This design was run with a modified .lib file in place of the original IHP SG13G2 PDK's. Gate delays, capacitances and power were changed (see the excerpt below), so these are not the results of the original IHP SG13G2. The PDK's .lef, .gds and wire RC files are unchanged.

### config.mk
export PLATFORM = ihp-sg13g2
export DESIGN_NAME = r5fp_add_retire
export DESIGN_NICKNAME = d
export VERILOG_FILES = /design/src/rtl/r5fp_pkg.sv /design/src/rtl/r5fp_sync_fifo.sv /design/src/rtl/r5fp_add_retire.sv
export SDC_FILE = /design/constraint.sdc
export NUM_CORES = 1
export LEC_CHECK = 0
export BUFFER_PORTS_ARGS = -buffer_cell sg13g2_buf_1
export CAP_MARGIN = 15
export CORE_AREA = 22 22 131 134
export DETAILED_ROUTE_END_ITERATION = 12
export DIE_AREA = 0 0 153 156
export LIB_FILES = /design/modified/sg13g2_stdcell_typ_1p20V_25C.lib
export PLACE_DENSITY_LB_ADDON = 0.15
export SYNTH_ARGS = -nofsm -noshare
export SYNTH_HDL_FRONTEND = slang
export SYNTH_HIERARCHICAL = 1
export SYNTH_SLANG_ARGS = --single-unit
### constraint.sdc
create_clock -name clk -period 1.8 [get_ports clk]
set_input_delay 0.09 -clock clk [delete_from_list [all_inputs] [get_ports clk]]
set_output_delay 0.09 -clock clk [all_outputs]
set_load 0.05 [all_outputs]
### src/rtl/r5fp_pkg.sv
// Shared definitions for the R5FP adder retire path: adder status bit
// positions, RISC-V fflags bit positions, status-to-fflags conversion and
// the canonical NaN pattern generator.
package r5fp_pkg;

    // Adder status bit indices
    localparam int ST_ZERO    = 0;
    localparam int ST_INF     = 1;
    localparam int ST_INVALID = 2;
    localparam int ST_TINY    = 3;
    localparam int ST_HUGE    = 4;
    localparam int ST_INEXACT = 5;

    // RISC-V fflags bit positions: {NV,DZ,OF,UF,NX}
    localparam int FF_NX    = 0;
    localparam int FF_UF    = 1;
    localparam int FF_OF    = 2;
    localparam int FF_DZ    = 3;
    localparam int FF_NV    = 4;
    localparam int FFLAGS_W = 5;

    // Widest result format canon_nan can describe
    localparam int CANON_MAX_W = 64;

    // Adder status to fflags. An adder never divides, so DZ is always 0.
    // Underflow is only reported when the tiny result was also inexact.
    function automatic logic [FFLAGS_W-1:0] status_to_fflags(input logic [7:0] status);
        logic [FFLAGS_W-1:0] ff;
        logic                unused_bits;
        unused_bits = ^{status[7:6], status[ST_INF], status[ST_ZERO]};
        ff          = '0;
        ff[FF_NV]   = status[ST_INVALID];
        ff[FF_DZ]   = 1'b0;
        ff[FF_OF]   = status[ST_HUGE];
        ff[FF_UF]   = status[ST_TINY] & status[ST_INEXACT];
        ff[FF_NX]   = status[ST_INEXACT];
        return ff;
    endfunction

    // Canonical quiet NaN {0, exp all-ones, sig MSB set, rest 0}, right-aligned
    // in a CANON_MAX_W vector; callers keep the low EXP_W+SIG_W+1 bits.
    function automatic logic [CANON_MAX_W-1:0] canon_nan(input int exp_w, input int sig_w);
        logic [CANON_MAX_W-1:0] r;
        r = '0;
        for (int i = 0; i < CANON_MAX_W; i++) begin
            if ((i == sig_w - 1) || ((i >= sig_w) && (i < sig_w + exp_w))) begin
                r[i] = 1'b1;
            end
        end
        return r;
    endfunction

endpackage

### src/rtl/r5fp_sync_fifo.sv
// Generic DEPTH x WIDTH in-order register queue with read/write pointers,
// occupancy count and a synchronous flush. DEPTH must be a power of two so
// the pointers wrap naturally. Storage is cleared by reset so the head reads
// zero before anything is written.
module r5fp_sync_fifo
    import r5fp_pkg::*;
#(
    parameter int WIDTH = 8,
    parameter int DEPTH = 2
) (
    input  logic             clk,
    input  logic             rst_n,
    input  logic             flush,
    input  logic             wr_en,
    input  logic [WIDTH-1:0] wr_data,
    output logic             full,
    input  logic             rd_en,
    output logic [WIDTH-1:0] rd_data,
    output logic             empty
);

    localparam int PTR_W = $clog2(DEPTH);
    localparam int CNT_W = $clog2(DEPTH) + 1;

    logic [WIDTH-1:0] mem_q [DEPTH];
    logic [WIDTH-1:0] mem_d [DEPTH];
    logic [PTR_W-1:0] wr_ptr_q, wr_ptr_d;
    logic [PTR_W-1:0] rd_ptr_q, rd_ptr_d;
    logic [CNT_W-1:0] count_q, count_d;
    logic             push;
    logic             pop;

    assign full    = (count_q == CNT_W'(DEPTH));
    assign empty   = (count_q == '0);
    assign push    = wr_en & ~full;
    assign pop     = rd_en & ~empty;
    assign rd_data = mem_q[rd_ptr_q];

    // Next-state: write slot, pointer advance and count; flush wins over push
    always_comb begin
        mem_d    = mem_q;
        wr_ptr_d = wr_ptr_q;
        rd_ptr_d = rd_ptr_q;
        count_d  = count_q;
        if (flush) begin
            wr_ptr_d = '0;
            rd_ptr_d = '0;
            count_d  = '0;
        end else begin
            if (push) begin
                mem_d[wr_ptr_q] = wr_data;
                wr_ptr_d        = wr_ptr_q + PTR_W'(1);
            end
            if (pop) begin
                rd_ptr_d = rd_ptr_q + PTR_W'(1);
            end
            count_d = count_q + CNT_W'(push) - CNT_W'(pop);
        end
    end

    // Queue state registers, cleared asynchronously
    always_ff @(posedge clk or negedge rst_n) begin
        if (!rst_n) begin
            for (int i = 0; i < DEPTH; i++) begin
                mem_q[i] <= '0;
            end
            wr_ptr_q <= '0;
            rd_ptr_q <= '0;
            count_q  <= '0;
        end else begin
            for (int i = 0; i < DEPTH; i++) begin
                mem_q[i] <= mem_d[i];
            end
            wr_ptr_q <= wr_ptr_d;
            rd_ptr_q <= rd_ptr_d;
            count_q  <= count_d;
        end
    end

endmodule

### src/rtl/r5fp_add_retire.sv
// Retire stage after the R5FP adder. Converts adder status to RISC-V fflags
// at push time, queues {tag, fflags, result} in order, presents the head to
// the consumer and accrues retired flags into the sticky fflags register.
// Optional feature: define R5FP_CANON_NAN_EN to replace any NaN result with
// the canonical NaN on push; otherwise results are stored bit-exact.
module r5fp_add_retire
    import r5fp_pkg::*;
#(
    parameter int EXP_W = 5,
    parameter int SIG_W = 10,
    parameter int TAG_W = 4,
    parameter int DEPTH = 2
) (
    input  logic                   clk,
    input  logic                   reset,
    input  logic                   in_valid,
    output logic                   in_ready,
    input  logic [EXP_W+SIG_W:0]   in_z,
    input  logic [7:0]             in_status,
    input  logic [TAG_W-1:0]       in_tag,
    output logic                   out_valid,
    input  logic                   out_ready,
    output logic [EXP_W+SIG_W:0]   out_z,
    output logic [FFLAGS_W-1:0]    out_fflags,
    output logic [TAG_W-1:0]       out_tag,
    input  logic                   flush,
    input  logic                   fflags_wr,
    input  logic                   fflags_clr,
    input  logic [FFLAGS_W-1:0]    fflags_wdata,
    output logic [FFLAGS_W-1:0]    fflags
);

    localparam int Z_W   = EXP_W + SIG_W + 1;
    localparam int ENT_W = TAG_W + FFLAGS_W + Z_W;

    localparam logic [CANON_MAX_W-1:0] CANON_FULL = canon_nan(EXP_W, SIG_W);
    localparam logic [Z_W-1:0]         CANON_Z    = CANON_FULL[Z_W-1:0];

    logic [Z_W-1:0]      store_z;
    logic [ENT_W-1:0]    wr_entry;
    logic [ENT_W-1:0]    head_entry;
    logic                fifo_full;
    logic                fifo_empty;
    logic                pop_fire;
    logic [FFLAGS_W-1:0] retired_ff;
    logic [FFLAGS_W-1:0] fflags_q, fflags_d;

    // Result value as stored: optionally canonicalize NaNs
    always_comb begin
        store_z = in_z;
`ifdef R5FP_CANON_NAN_EN
        if ((&in_z[Z_W-2 -: EXP_W]) && (|in_z[SIG_W-1:0])) begin
            store_z = CANON_Z;
        end
`endif
    end

    assign wr_entry = {in_tag, status_to_fflags(in_status), store_z};

    r5fp_sync_fifo #(
        .WIDTH (ENT_W),
        .DEPTH (DEPTH)
    ) u_fifo (
        .clk     (clk),
        .rst_n   (reset),
        .flush   (flush),
        .wr_en   (in_valid),
        .wr_data (wr_entry),
        .full    (fifo_full),
        .rd_en   (out_ready),
        .rd_data (head_entry),
        .empty   (fifo_empty)
    );

    // Ready depends only on occupancy, never on out_ready
    assign in_ready   = ~fifo_full;
    assign out_valid  = ~fifo_empty;
    assign out_z      = head_entry[Z_W-1:0];
    assign out_fflags = head_entry[Z_W +: FFLAGS_W];
    assign out_tag    = head_entry[Z_W+FFLAGS_W +: TAG_W];

    assign pop_fire   = out_valid & out_ready;
    assign retired_ff = pop_fire ? out_fflags : '0;

    // Sticky flags: write beats clear beats accrue; the retiring entry's
    // flags are always merged, even on a flush cycle
    always_comb begin
        fflags_d = fflags_q | retired_ff;
        if (fflags_wr) begin
            fflags_d = fflags_wdata | retired_ff;
        end else if (fflags_clr) begin
            fflags_d = retired_ff;
        end
    end

    // Sticky flags register
    always_ff @(posedge clk or negedge reset) begin
        if (!reset) begin
            fflags_q <= '0;
        end else begin
            fflags_q <= fflags_d;
        end
    end

    assign fflags = fflags_q;

endmodule

### ihp-sg13g2_excerpts/config.mk
# Some lines of ihp-sg13g2/config.mk
# The design's config.mk overrides what is set with ?=.
export DONT_USE_CELLS += \
sg13g2_lgcp_1 \
sg13g2_sighold \
sg13g2_slgcp_1 \
sg13g2_dfrbp_2
export MIN_ROUTING_LAYER    ?= Metal2
export MAX_ROUTING_LAYER    ?= Metal5
### ihp-sg13g2_excerpts/tech.lef
# Some lines of ihp-sg13g2/lef/sg13g2_tech.lef
LAYER Metal2
  TYPE ROUTING ;
  DIRECTION VERTICAL ;
  PITCH 0.48 ;
  WIDTH 0.20 ;
END Metal2
LAYER Metal3
  TYPE ROUTING ;
  DIRECTION HORIZONTAL ;
  PITCH 0.42 ;
  WIDTH 0.20 ;
END Metal3
LAYER Metal4
  TYPE ROUTING ;
  DIRECTION VERTICAL ;
  PITCH 0.48 ;
  WIDTH 0.20 ;
END Metal4
LAYER Metal5
  TYPE ROUTING ;
  DIRECTION HORIZONTAL ;
  PITCH 0.42 ;
  WIDTH 0.20 ;
END Metal5
# Some lines of ihp-sg13g2/lef/sg13g2_stdcell.lef
SITE CoreSite
  CLASS CORE ;
  SIZE 0.48 BY 3.78 ;
END CoreSite
### ihp-sg13g2_excerpts/setRC.tcl
# Some lines of ihp-sg13g2/setRC.tcl
# kohm/um and pF/um, for estimates until the routed wires are extracted.
set_layer_rc -layer Metal2 -resistance 2.53519E-03 -capacitance 1.69121E-04
set_layer_rc -layer Metal3 -resistance 1.54329E-03 -capacitance 1.82832E-04
set_layer_rc -layer Metal4 -resistance 6.31424E-04 -capacitance 1.66454E-04
set_layer_rc -layer Metal5 -resistance 6.84051E-04 -capacitance 8.57431E-05
set_wire_rc -signal -resistance 2.07259E-03 -capacitance 1.73072E-04
set_wire_rc -clock -resistance 2.48603E-03 -capacitance 1.44812E-04
### ihp-sg13g2_excerpts/modified/cells.lib
/* modified .lib: these are not the original PDK's values */
/* Excerpt of the modified library that the flow read. Cells: for some kinds of gate, the type with
   the most instances after synthesis of the first run. Some cells of the worst setup path after
   layout of the first run are included. Some of that path's arcs have their delay table, with only
   the index points near the path's slews and loads. Of an arc's conditions, only those that set its
   delay on the path are kept. Further tables are examples, with their first few index points only.
   Everything else is left out. */
/* /design/modified/sg13g2_stdcell_typ_1p20V_25C.lib (modified) */
library (sg13g2_stdcell_typ_1p20V_25C) {
  delay_model : table_lookup;
  capacitive_load_unit (1,pf);
  leakage_power_unit : "1pW";
  time_unit : "1ns";
  voltage_unit : "1V";
  nom_voltage : 1.2;
  power_lut_template (POWER_7x7ds1) {
    variable_1 : input_transition_time;
    variable_2 : total_output_net_capacitance;
  }
  lu_table_template (TIMING_DELAY_7x7ds1) {
    variable_1 : input_net_transition;
    variable_2 : total_output_net_capacitance;
  }
  power_lut_template (passive_POWER_7x1ds1) {
    variable_1 : input_transition_time;
  }
  cell (sg13g2_a22oi_1) {
    area : 10.8486;
    cell_leakage_power : 179.136;
    pin (Y) {
      direction : "output";
      function : "!((A1*A2)+(B1*B2))";
      max_capacitance : 0.3;
      timing () {
        related_pin : "A1";
        timing_sense : negative_unate;
        timing_type : combinational;
        cell_rise (TIMING_DELAY_7x7ds1) {
          index_1 ("0.0186, 0.0966");
          index_2 ("0.001, 0.0234, 0.039");
          values ( \
            "0.0497493, 0.170706, 0.253682", \
            "0.0754658, 0.201348, 0.284666" \
          );
        }
      }
    }
    pin (A1) {
      direction : "input";
      capacitance : 0.00338293;
    }
    pin (A2) {
      direction : "input";
      capacitance : 0.0033743;
    }
    pin (B1) {
      direction : "input";
      capacitance : 0.00331128;
    }
    pin (B2) {
      direction : "input";
      capacitance : 0.00328678;
    }
  }
  cell (sg13g2_and2_1) {
    area : 9.072;
    cell_leakage_power : 320.631;
    pin (X) {
      direction : "output";
      function : "(A*B)";
      max_capacitance : 0.3;
      timing () {
        related_pin : "A";
        timing_sense : positive_unate;
        timing_type : combinational;
        cell_rise (TIMING_DELAY_7x7ds1) {
          index_1 ("0.0186, 0.0966, 0.174");
          index_2 ("0.001, 0.0234");
          values ( \
            "0.0643086, 0.13103", \
            "0.0955326, 0.163198", \
            "0.116023, 0.184489" \
          );
        }
      }
    }
    pin (A) {
      direction : "input";
      capacitance : 0.00213575;
    }
    pin (B) {
      direction : "input";
      capacitance : 0.00213034;
    }
  }
  cell (sg13g2_buf_1) {
    area : 7.2576;
    cell_leakage_power : 249.316;
    pin (X) {
      direction : "output";
      function : "A";
      max_capacitance : 0.3;
    }
    pin (A) {
      direction : "input";
      capacitance : 0.00212759;
    }
  }
  cell (sg13g2_buf_2) {
    area : 9.072;
    pin (X) {
      direction : "output";
      function : "A";
      max_capacitance : 0.6;
      timing () {
        related_pin : "A";
        timing_sense : positive_unate;
        timing_type : combinational;
        cell_rise (TIMING_DELAY_7x7ds1) {
          index_1 ("0.0186, 0.0966, 0.174, 0.3294, 0.6408, 1.263");
          index_2 ("0.001, 0.0468, 0.078");
          values ( \
            "0.0403692, 0.0908654, 0.122376", \
            "0.067326, 0.118601, 0.150077", \
            "0.0847678, 0.137109, 0.168633", \
            "0.11001, 0.165396, 0.196407", \
            "0.144675, 0.207179, 0.237865", \
            "0.191585, 0.265293, 0.296577" \
          );
        }
      }
    }
    pin (A) {
      direction : "input";
      capacitance : 0.0024621;
    }
  }
  cell (sg13g2_dfrbpq_1) {
    area : 48.9888;
    cell_leakage_power : 857.667;
    pin (Q) {
      direction : "output";
      function : "IQ";
      max_capacitance : 0.3;
      timing () {
        related_pin : "CLK";
        timing_sense : non_unate;
        timing_type : rising_edge;
        cell_rise (TIMING_DELAY_7x7ds1) {
          index_1 ("0.0186, 0.0966");
          index_2 ("0.0234, 0.039");
          values ( \
            "0.259221, 0.3099", \
            "0.303851, 0.354667" \
          );
        }
      }
    }
    pin (CLK) {
      direction : "input";
      capacitance : 0.00271429;
      internal_power () {
        rise_power (passive_POWER_7x1ds1) {
          index_1 ("0.0186, 0.0966");
          values ( \
            "0.00905838, 0.00874161" \
          );
        }
      }
    }
    pin (D) {
      direction : "input";
      capacitance : 0.00139123;
    }
    pin (RESET_B) {
      direction : "input";
      capacitance : 0.00498493;
    }
    ff (IQ,IQN) {
      clear : "RESET_B'";
      clocked_on : "CLK";
      next_state : "D";
    }
  }
  cell (sg13g2_inv_1) {
    area : 5.4432;
    cell_leakage_power : 120.966;
    pin (Y) {
      direction : "output";
      function : "!(A)";
      max_capacitance : 0.3;
    }
    pin (A) {
      direction : "input";
      capacitance : 0.0025807;
    }
  }
  cell (sg13g2_inv_2) {
    area : 7.2576;
    pin (Y) {
      direction : "output";
      function : "!(A)";
      max_capacitance : 0.6;
      timing () {
        related_pin : "A";
        timing_sense : negative_unate;
        timing_type : combinational;
        cell_fall (TIMING_DELAY_7x7ds1) {
          index_1 ("0.0186, 0.0966, 0.174");
          index_2 ("0.001, 0.0468");
          values ( \
            "0.0136692, 0.0566169", \
            "0.0270323, 0.0926267", \
            "0.0339401, 0.11944" \
          );
        }
      }
    }
    pin (A) {
      direction : "input";
      capacitance : 0.00510739;
    }
  }
  cell (sg13g2_mux2_1) {
    area : 18.144;
    cell_leakage_power : 384.289;
    pin (X) {
      direction : "output";
      function : "(!S*A0)+(S*A1)";
      max_capacitance : 0.3;
      timing () {
        related_pin : "S";
        timing_sense : negative_unate;
        timing_type : combinational;
        when : "(A0 * !A1)";
        cell_fall (TIMING_DELAY_7x7ds1) {
          index_1 ("0.0186, 0.0966, 0.174");
          index_2 ("0.001, 0.0234, 0.039");
          values ( \
            "0.127518, 0.188309, 0.221546", \
            "0.158233, 0.218957, 0.252306", \
            "0.177805, 0.238421, 0.271907" \
          );
        }
      }
      internal_power () {
        related_pin : "S";
        rise_power (POWER_7x7ds1) {
          index_1 ("0.0186, 0.0966, 0.174");
          index_2 ("0.001, 0.0234");
          values ( \
            "0.0058999, 0.00614729", \
            "0.00584053, 0.00607537", \
            "0.00582025, 0.00600907" \
          );
        }
      }
    }
    pin (A0) {
      direction : "input";
      capacitance : 0.00264152;
    }
    pin (A1) {
      direction : "input";
      capacitance : 0.00274038;
    }
    pin (S) {
      direction : "input";
      capacitance : 0.00479779;
    }
  }
  cell (sg13g2_nand2_1) {
    area : 7.2576;
    cell_leakage_power : 212.051;
    pin (Y) {
      direction : "output";
      function : "!(A*B)";
      max_capacitance : 0.3;
      internal_power () {
        related_pin : "B";
        rise_power (POWER_7x7ds1) {
          index_1 ("0.0186, 0.0966, 0.174");
          index_2 ("0.001, 0.0234");
          values ( \
            "0.00130434, 0.001403", \
            "0.00120234, 0.00131197", \
            "0.00128013, 0.00127074" \
          );
        }
      }
    }
    pin (A) {
      direction : "input";
      capacitance : 0.00274163;
    }
    pin (B) {
      direction : "input";
      capacitance : 0.00282921;
    }
  }
  cell (sg13g2_nand2b_2) {
    area : 14.5152;
    pin (Y) {
      direction : "output";
      function : "!(!A_N*B)";
      max_capacitance : 0.6;
      timing () {
        related_pin : "A_N";
        timing_sense : positive_unate;
        timing_type : combinational;
        cell_rise (TIMING_DELAY_7x7ds1) {
          index_1 ("0.0966, 0.174, 0.3294");
          index_2 ("0.001, 0.0468");
          values ( \
            "0.128777, 0.211526", \
            "0.16073, 0.244838", \
            "0.207107, 0.294468" \
          );
        }
      }
    }
    pin (A_N) {
      direction : "input";
      capacitance : 0.0020897;
    }
    pin (B) {
      direction : "input";
      capacitance : 0.00533488;
    }
  }
  cell (sg13g2_nor2_1) {
    area : 7.2576;
    cell_leakage_power : 141.799;
    pin (Y) {
      direction : "output";
      function : "!(A+B)";
      max_capacitance : 0.3;
    }
    pin (A) {
      direction : "input";
      capacitance : 0.00249336;
    }
    pin (B) {
      direction : "input";
      capacitance : 0.00239363;
    }
  }
  cell (sg13g2_nor4_2) {
    area : 21.7728;
    pin (Y) {
      direction : "output";
      function : "!(A+B+C+D)";
      max_capacitance : 0.6;
      timing () {
        related_pin : "D";
        timing_sense : negative_unate;
        timing_type : combinational;
        cell_rise (TIMING_DELAY_7x7ds1) {
          index_1 ("0.0186, 0.0966");
          index_2 ("0.001, 0.0468");
          values ( \
            "0.0790777, 0.431691", \
            "0.109902, 0.464224" \
          );
        }
      }
    }
    pin (A) {
      direction : "input";
      capacitance : 0.00472228;
    }
    pin (B) {
      direction : "input";
      capacitance : 0.00468807;
    }
    pin (C) {
      direction : "input";
      capacitance : 0.00465109;
    }
    pin (D) {
      direction : "input";
      capacitance : 0.00453786;
    }
  }
  cell (sg13g2_o21ai_1) {
    area : 9.072;
    cell_leakage_power : 319.133;
    pin (Y) {
      direction : "output";
      function : "!((A1+A2)*B1)";
      max_capacitance : 0.3;
      timing () {
        related_pin : "A1";
        timing_sense : negative_unate;
        timing_type : combinational;
        cell_rise (TIMING_DELAY_7x7ds1) {
          index_1 ("0.0186, 0.0966");
          index_2 ("0.001, 0.0234");
          values ( \
            "0.0481259, 0.161011", \
            "0.0686508, 0.184343" \
          );
        }
      }
    }
    pin (A1) {
      direction : "input";
      capacitance : 0.00320297;
    }
    pin (A2) {
      direction : "input";
      capacitance : 0.00317357;
    }
    pin (B1) {
      direction : "input";
      capacitance : 0.00304915;
    }
  }
  cell (sg13g2_tielo) {
    area : 7.2576;
    cell_leakage_power : 71.153;
    pin (L_LO) {
      direction : "output";
      function : "0";
    }
  }
  cell (sg13g2_xor2_1) {
    area : 14.5152;
    cell_leakage_power : 238.414;
    pin (X) {
      direction : "output";
      function : "(A^B)";
      max_capacitance : 0.3;
      timing () {
        related_pin : "A";
        timing_sense : non_unate;
        timing_type : combinational;
        cell_rise (TIMING_DELAY_7x7ds1) {
          index_1 ("0.0186, 0.0966");
          index_2 ("0.001, 0.0234");
          values ( \
            "0.0728205, 0.236427", \
            "0.108301, 0.277471" \
          );
        }
      }
    }
    pin (A) {
      direction : "input";
      capacitance : 0.00729649;
    }
    pin (B) {
      direction : "input";
      capacitance : 0.00652222;
    }
  }
}
# results with the modified .lib
# == The excerpt's cells in the synthesized netlist of the first run ==
# synth_cells_by_type
lib_cell,count,area_um2
mux2_1,76,1378.9
dfrbpq_1,59,2890.3
nand2_1,10,72.6
a22oi_1,5,54.2
inv_1,4,21.8
buf_1,3,21.8
nor2_1,3,21.8
and2_1,2,18.1
o21ai_1,2,18.1
nor4_2,1,21.8
nand2b_2,1,14.5
xor2_1,1,14.5
inv_2,1,7.3
tielo,1,7.3
types not in the excerpt (11),19,303.0
total,188,4866.0

# == Cell delays on the worst setup path of the routed design of the first run ==
# Loads are pin plus wire capacitance. Wire resistance can move a delay away from a plain table lookup.
# layout_path_start
path_kind,reg2reg
launch_clock_arrival_ns,0.2178
# layout_arcs
lib_cell,pins,edge_in_out,input_wire_delay_ns,input_transition_ns,load_cap_pF,arc_delay_ns,t_out_ns
dfrbpq_1,CLK to Q,rise to rise,0.0000,0.0198,0.0278,0.2741,0.4919
nand2b_2,A_N to Y,rise to rise,0.0002,0.1387,0.0194,0.1796,0.6718
inv_2,A to Y,rise to fall,0.0002,0.0758,0.0137,0.0399,0.7119
nor4_2,D to Y,fall to rise,0.0001,0.0282,0.0255,0.2715,0.9835
buf_2,A to X,rise to rise,0.0003,0.3358,0.0303,0.1458,1.1297
buf_2,A to X,rise to rise,0.0006,0.0567,0.0476,0.1048,1.2352
mux2_1,S to X,rise to fall,0.0007,0.0747,0.0032,0.1557,1.3915
# layout_capture
t_arrival_ns,1.3915
t_required_ns,1.8806
setup_slack_ns,0.4891

# results with the modified .lib
==> results of run 1 <==
-- per-stage QoR --
stage	utilization, %	instance area [sq um]
after floorplan	-	4870
after global placement	44.8	5330
after detailed placement	44.8	5330
after CTS	48.3	5750
after global routing	48.3	5750
final	48.3	5750
-- worst min-delay path, cell delays in order --
cell	delay (ns)
buf_1	0.04
nand2_1	0.04
nand2_1	0.05
-- power breakdown --
part           switching, mW  internal, mW
sequential            0.0922          1.75
clock                  0.360         0.564
combinational          0.409         0.205
-- logic make-up (layout without fill, tap and decap cells) --
kind of cell | Yosys count | in the layout | share of synthesized area [%]
buffers and inverters | 14 | 115 | 4.47
AOI/OAI and AO/OA | 12 | 12 | 2.49
xor gates and xnor gates | 1 | 1 | 0.298
and+or+nand+nor | 25 | 25 | 4.85
other | 1 | 2 | 0.149
DFF | 59 | 59 | 59.4
muxes | 76 | 76 | 28.3
-- flip-flops by register name, summed over array words and instances, names as in the netlist --
register and flops:
u_fifo/count_q 2, fflags 5, u_fifo/mem_q 50, u_fifo/wr_ptr_q 1
u_fifo/rd_ptr_q 1
-- layout by cell type, fill, tap and decap left out, drive strengths merged --
| master | Yosys | layout |
|---|---|---|
| mux2 | 76 | 76 |
| inv | 5 | 10 |
| and2 | 2 | 2 |
| buf | 9 | 105 |
| dfrbpq | 59 | 59 |
| nor2b | 1 | 1 |
| nor2 | 4 | 4 |
| nand2 | 10 | 10 |
| xor2 | 1 | 1 |
| nor4 | 1 | 1 |
| a21oi | 4 | 4 |
| a21o | 1 | 1 |
| nand3 | 1 | 1 |
| a22oi | 5 | 5 |
| nand2b | 3 | 3 |
| tielo | 1 | 2 |
| nand4 | 1 | 1 |
| o21ai | 2 | 2 |
| nand3b | 2 | 2 |
-- layout make-up --
class	instances	area, sq um	share of cell area [%]
multi-input cells	114	1750	30.5
flip-flops and latches	59	2890	50.3
repair buffers	88	644	11.2
tie cells	2	14.5	0.253
inverters	5	29.0	0.505
clock inverters	5	27.2	0.473
clock buffers	17	392	6.82
-- layer usage --
| metal | track usage (%) | share of wire, % |
|---|---|---|
| Metal3 | 8.73 | 46 |
| Metal5 | 0 | 0 |
| Metal2 | 12.8 | 54 |
| Metal4 | 0 | 0.28 |
-- how the worst min path moves through the flow --
stage	start	to	slack, ns	cells after the start
floorplan	flush	u_fifo/count_q[0]	0.15	1
global placement	fflags_wdata[0]	fflags[0]	0.25	3
detailed placement	fflags_wdata[0]	fflags[0]	0.26	3
CTS	fflags_wdata[0]	fflags[0]	0.02	3
global route	fflags_wdata[2]	fflags[2]	0.01	3
finish	fflags_wdata[0]	fflags[0]	0.04	3
==> results_dict.tcl, run 1 <==
set metrics [dict create \
    vias 1672 \
    finish.cell_count_without_fillers 290 \
    critical-path-top-delay-family "simple AND/OR/NAND/NOR gates" \
    hold_class "primary input to register" \
    holdBufCountCts 0 \
    critical_path.startpoint "u_fifo/count_q[0]" \
    timing.critical_path.buf_inv 3 \
    worst_path_setup_slack_after_routing_ns 0.489 \
    clkSlewWorstSetupHoldPaths_ns 0.02 \
    std_cell_rows 29 \
    endpoint "u_fifo/mem_q[39]" \
    total_power_mw 3.39 \
    nets_finish 327 \
    layout_min_cycle_time_ns 1.31 \
    cp_cell_sequence "nand2b_2, inv_2, nor4_2, buf_2, buf_2, mux2_1" \
    fin_crit_sh_pct 72.8 \
    vias_per_cell 5.77 \
    cts_sinks 59 \
    synth_common_cells "mux2_1 (76), dfrbpq_1 (59), nand2_1 (10)" \
    ys_top_cells_by_area "dfrbpq_1 (59%), mux2_1 (28%), buf_16 (1.9%)" \
    detail_route.iter0.violations 60 \
    final.setup_skew_ns 0.00201 \
    globalRoute.totalOverflow 0 \
    finalSetupViolations 0 \
    tns_ns 0 \
    layout-area-overhead-vs-synth_pct 18.1 \
    dp.final_hpwl_um 6680 \
    initial_utilization_pct 40.9 \
    placed_instance_count 268 \
    antenna_left 0 \
    yosys.area.top_type "dfrbpq_1" \
    grt_antenna_before_repair 0 \
    r2r-end "u_fifo/mem_q[39]" \
    critical_path.startpoint_type "register" \
    critical-path-top-cell-by-count "buf_2" \
    cts_root_buffer "buf_4" \
    synthesis.yosys.warnings 4 \
    die_w_um 153 \
    die_area_sq_mm 0.0239 \
    drt-metal2-wl_um 4670 \
    status "finished, violations left" \
    timing_worst_slew_pin_value_ns 0.336 \
    postSynthCellCount 188 \
    max_cap_violations 0 \
    avg_wl_per_cell_um 29.8 \
    globalRouteTotalUtil_pct 5.25 \
    setup.worst_path.end_class "register" \
    ir_drop_uv 3870 \
    grt_first_pass_wirelength_um 13400 \
    detailroute.wirelength.metal3_um 3950 \
    vias_in_the_first_global_route 1986 \
    cpMaxStageDelayCell "dfrbpq_1" \
    taps 0 \
    synth_sequential_area_ratio_pct 59.4 \
    drv_fanout 1 \
    synth.avg_cell_area_sq_um 25.9 \
    numPortBuffers 67 \
    power_density_mw_per_mm2 589 \
    critical_path.max_fanout 7 \
    die_height_um 156 \
    report.final.slew_viol_count 0 \
    insertion_delay_ns 0.22 \
    ios 72 \
    yosysMostFrequentCell "mux2_1" \
    post_placement_worst_setup_slack_ns 0.461 \
    postCtsSetupBuffers 0 \
    cts_htree_levels 4 \
    netlist-cell-type-count 25 \
    core_area_sq_mm 0.0119 \
    timing.reg2reg.setup_slack_ns 0.49 \
    post-synth-top-area-fraction_pct 59.4 \
    drive_gt1_share_pct 8.62 \
    cts_buffer_depth 2 \
    fillerInstances 685 \
    synth_area_sq_mm 0.00487 \
    grt_setup_unrepaired "false" \
    drc 0 \
    weighted_congestion_at_the_end_of_routability_driven_global_placement 0.541 \
    critical_path_required_ns 1.88 \
    ctsResizeCount 0 \
    cts_tree "built" \
    reg2reg_from "u_fifo/count_q[0]" \
    finalHoldWorstSlack_ns 0.0356 \
    largest_net_degree_at_the_start_of_global_routing 17 \
    slew_headroom_pct 86.6 \
    cellLeakagePower_nw 559 \
    insertedDiodeCount 0 \
    timing.critical_path.arrival_ns 1.39 \
    timing.critical_path.depth 6 \
    ys_ff_latch 59 \
    maxClockFrequency_mhz 763 \
    final-hold-violation-count 0 \
    synth_ff_type "dfrbpq_1" \
    tritoncts.num_buffers 17 \
    worst_path_largest_cell_delay_ns 0.27 \
    wl_metal4_um 24 \
    setup.worst_path.class "register to register" \
    violations "fanout limit" \
    ff2ff_path_depth 6 \
    routed_wl_um 8650 \
    first_drt_pass_iteration_count 3 \
]
Note: power is estimated with default switching activity, not from simulation.
==> run 2, diff against run 1 <==
==> constraint.sdc (replaced) <==
create_clock -name clk -period 1.2 [get_ports clk]
set_input_delay 0.06 -clock clk [delete_from_list [all_inputs] [get_ports clk]]
set_output_delay 0.06 -clock clk [all_outputs]
set_load 0.05 [all_outputs]
# results with the modified .lib
==> results_dict.tcl, run 2 (synthesis results as in run 1) <==
set metrics [dict create \
    status "finished, violations left" \
    violations "fanout limit" \
    globalRouteTotalUtil_pct 5.10 \
    fillerInstances 673 \
    largest_reg_flops 50 \
    ios 72 \
    layout_commonest_cell "buf_1" \
    globalRoute.totalOverflow 0 \
    cellLeakagePower_nw 557 \
    drv_fanout 1 \
    critical_path.max_fanout 8 \
    critical-path-top-cell-by-count "buf_1" \
    antenna_left 0 \
    clkSlewWorstSetupHoldPaths_ns 0.02 \
    power_density_mw_per_mm2 862 \
    cpMaxStageDelayCell "dfrbpq_1" \
    grt_antenna_before_repair 0 \
    postCtsSetupBuffers 0 \
    die_height_um 156 \
    post_placement_worst_setup_slack_ns 0.154 \
    drc 0 \
    cp_cell_sequence "buf_1, buf_1, mux2_1, buf_1" \
    drive_gt1_share_pct 9.67 \
    critical_path_required_ns 1.14 \
    fin_crit_sh_pct 90.1 \
    timing.critical_path.buf_inv 3 \
    detailroute.wirelength.metal3_um 4010 \
    numPortBuffers 67 \
    vias 1715 \
    core_area_sq_mm 0.0119 \
    report.final.slew_viol_count 0 \
    holdBufCountCts 4 \
    critical_path.startpoint_type "register" \
    std_cell_rows 29 \
    first_drt_pass_iteration_count 4 \
    layout_min_cycle_time_ns 1.08 \
    avg_wl_per_cell_um 28.4 \
    initial_utilization_pct 40.9 \
    grt_setup_unrepaired "false" \
    setup.worst_path.end_class "primary output" \
    insertion_delay_ns 0.22 \
    cts_buffer_depth 2 \
    largest_net_degree_at_the_start_of_global_routing 17 \
    dp.final_hpwl_um 6650 \
    final-hold-violation-count 0 \
    weighted_congestion_at_the_end_of_routability_driven_global_placement 0.540 \
    routed_wl_um 8510 \
    finalHoldWorstSlack_ns 0.00993 \
    critical-path-top-delay-family "buffers and inverters" \
    mostFrequentLayoutCells "buf_1 (86), mux2_1 (76), dfrbpq_1 (59)" \
    ctsResizeCount 0 \
    worstHoldStart "fflags_wdata[0]" \
    vias_per_cell 5.72 \
    taps 0 \
    ir_drop_uv 7380 \
    cts_sinks 59 \
    cts_root_buffer "buf_4" \
    total_power_mw 5.10 \
    tritoncts.num_buffers 17 \
    nets_finish 337 \
    timing_worst_slew_pin_value_ns 0.266 \
    cts_tree "built" \
    setup.worst_path.class "register to primary output" \
    critical_path.startpoint "u_fifo/rd_ptr_q" \
    maxClockFrequency_mhz 925 \
    timing.critical_path.arrival_ns 1.02 \
    detail_route.iter0.violations 41 \
    die_area_sq_mm 0.0239 \
    worst_path_largest_cell_delay_ns 0.21 \
    finalSetupViolations 0 \
    vias_in_the_first_global_route 1914 \
    hold_class "primary input to register" \
    slew_headroom_pct 89.4 \
    final.setup_skew_ns 0.00386 \
    die_w_um 153 \
    drt-metal2-wl_um 4500 \
    tns_ns 0 \
    cts_htree_levels 4 \
    worst_path_setup_slack_after_routing_ns 0.119 \
    max_cap_violations 0 \
    wl_metal4_um 8 \
    layout-area-overhead-vs-synth_pct 21.6 \
    grt_first_pass_wirelength_um 12900 \
    insertedDiodeCount 0 \
    reg2reg_from "u_fifo/count_q[0]" \
    register_containing_the_most_flip_flops_in_the_final_layout "u_fifo/mem_q" \
]
run 2: cell types whose count changed in the layout (fill, tap and decap cells not counted), sizes merged:
cell         previous run  this run
dlygate4sd3             0         5
buf                   105       110
run 2: worst reg2reg max path, stage delays in order (launching register included):
cell and delay (ns):
dfrbpq_1 0.20, nand2b_2 0.12, inv_2 0.04, nor4_2 0.18, buf_1 0.13, buf_8 0.08, mux2_1 0.14
run 2: layout make-up:
| class | instances | area, sq um | area share [%] |
|---|---|---|---|
| sequential | 59 | 2890 | 48.9 |
| multi-input combinational | 114 | 1750 | 29.6 |
| timing repair buffer | 98 | 811 | 13.7 |
| clock buffer | 17 | 392 | 6.63 |
| inverter | 5 | 29.0 | 0.491 |
| clock inverter | 5 | 27.2 | 0.460 |
| tie | 2 | 14.5 | 0.245 |
run 2: path summary, 6_finish.rpt:
path / slack, ns / endpoint / cells after the start
worst min-delay path: 0.01 / fflags[0] / 3
worst min register to register: 0.34 / u_fifo/mem_q[6] / 1
worst max-delay path: 0.12 / out_tag[3] / 4
max in group asynchronous: 0.78 / u_fifo/mem_q[32] / 3
min in group asynchronous: 0.05 / fflags[1] / 1
worst max register to register: 0.17 / u_fifo/mem_q[47] / 6
run 2: where the power goes:
group,switching [mW],total (mW),internal [mW]
Clock,0.545,1.39,0.847
Sequential,0.130,2.76,2.63
Combinational,0.625,0.949,0.324
Total,1.30,5.10,3.80
run 2: per-layer routing:
| metal | part of all wire [%] | up-vias | track usage [%] |
|---|---|---|---|
| Metal1 | - | 934 | - |
| Metal2 | 53 | 777 | 11.8 |
| Metal3 | 47 | 4 | 8.93 |
| Metal4 | 0.094 | 0 | 0 |
| Metal5 | 0 | - | 0 |
run 2: per-stage QoR:
step	utilization, %	cells	instance area [sq um]
floorplan	-	189	4870
CTS	49.6	299	5900
global placement	45.5	273	5410
finish	49.7	300	5910
global route	49.7	300	5910
detailed placement	45.5	273	5410
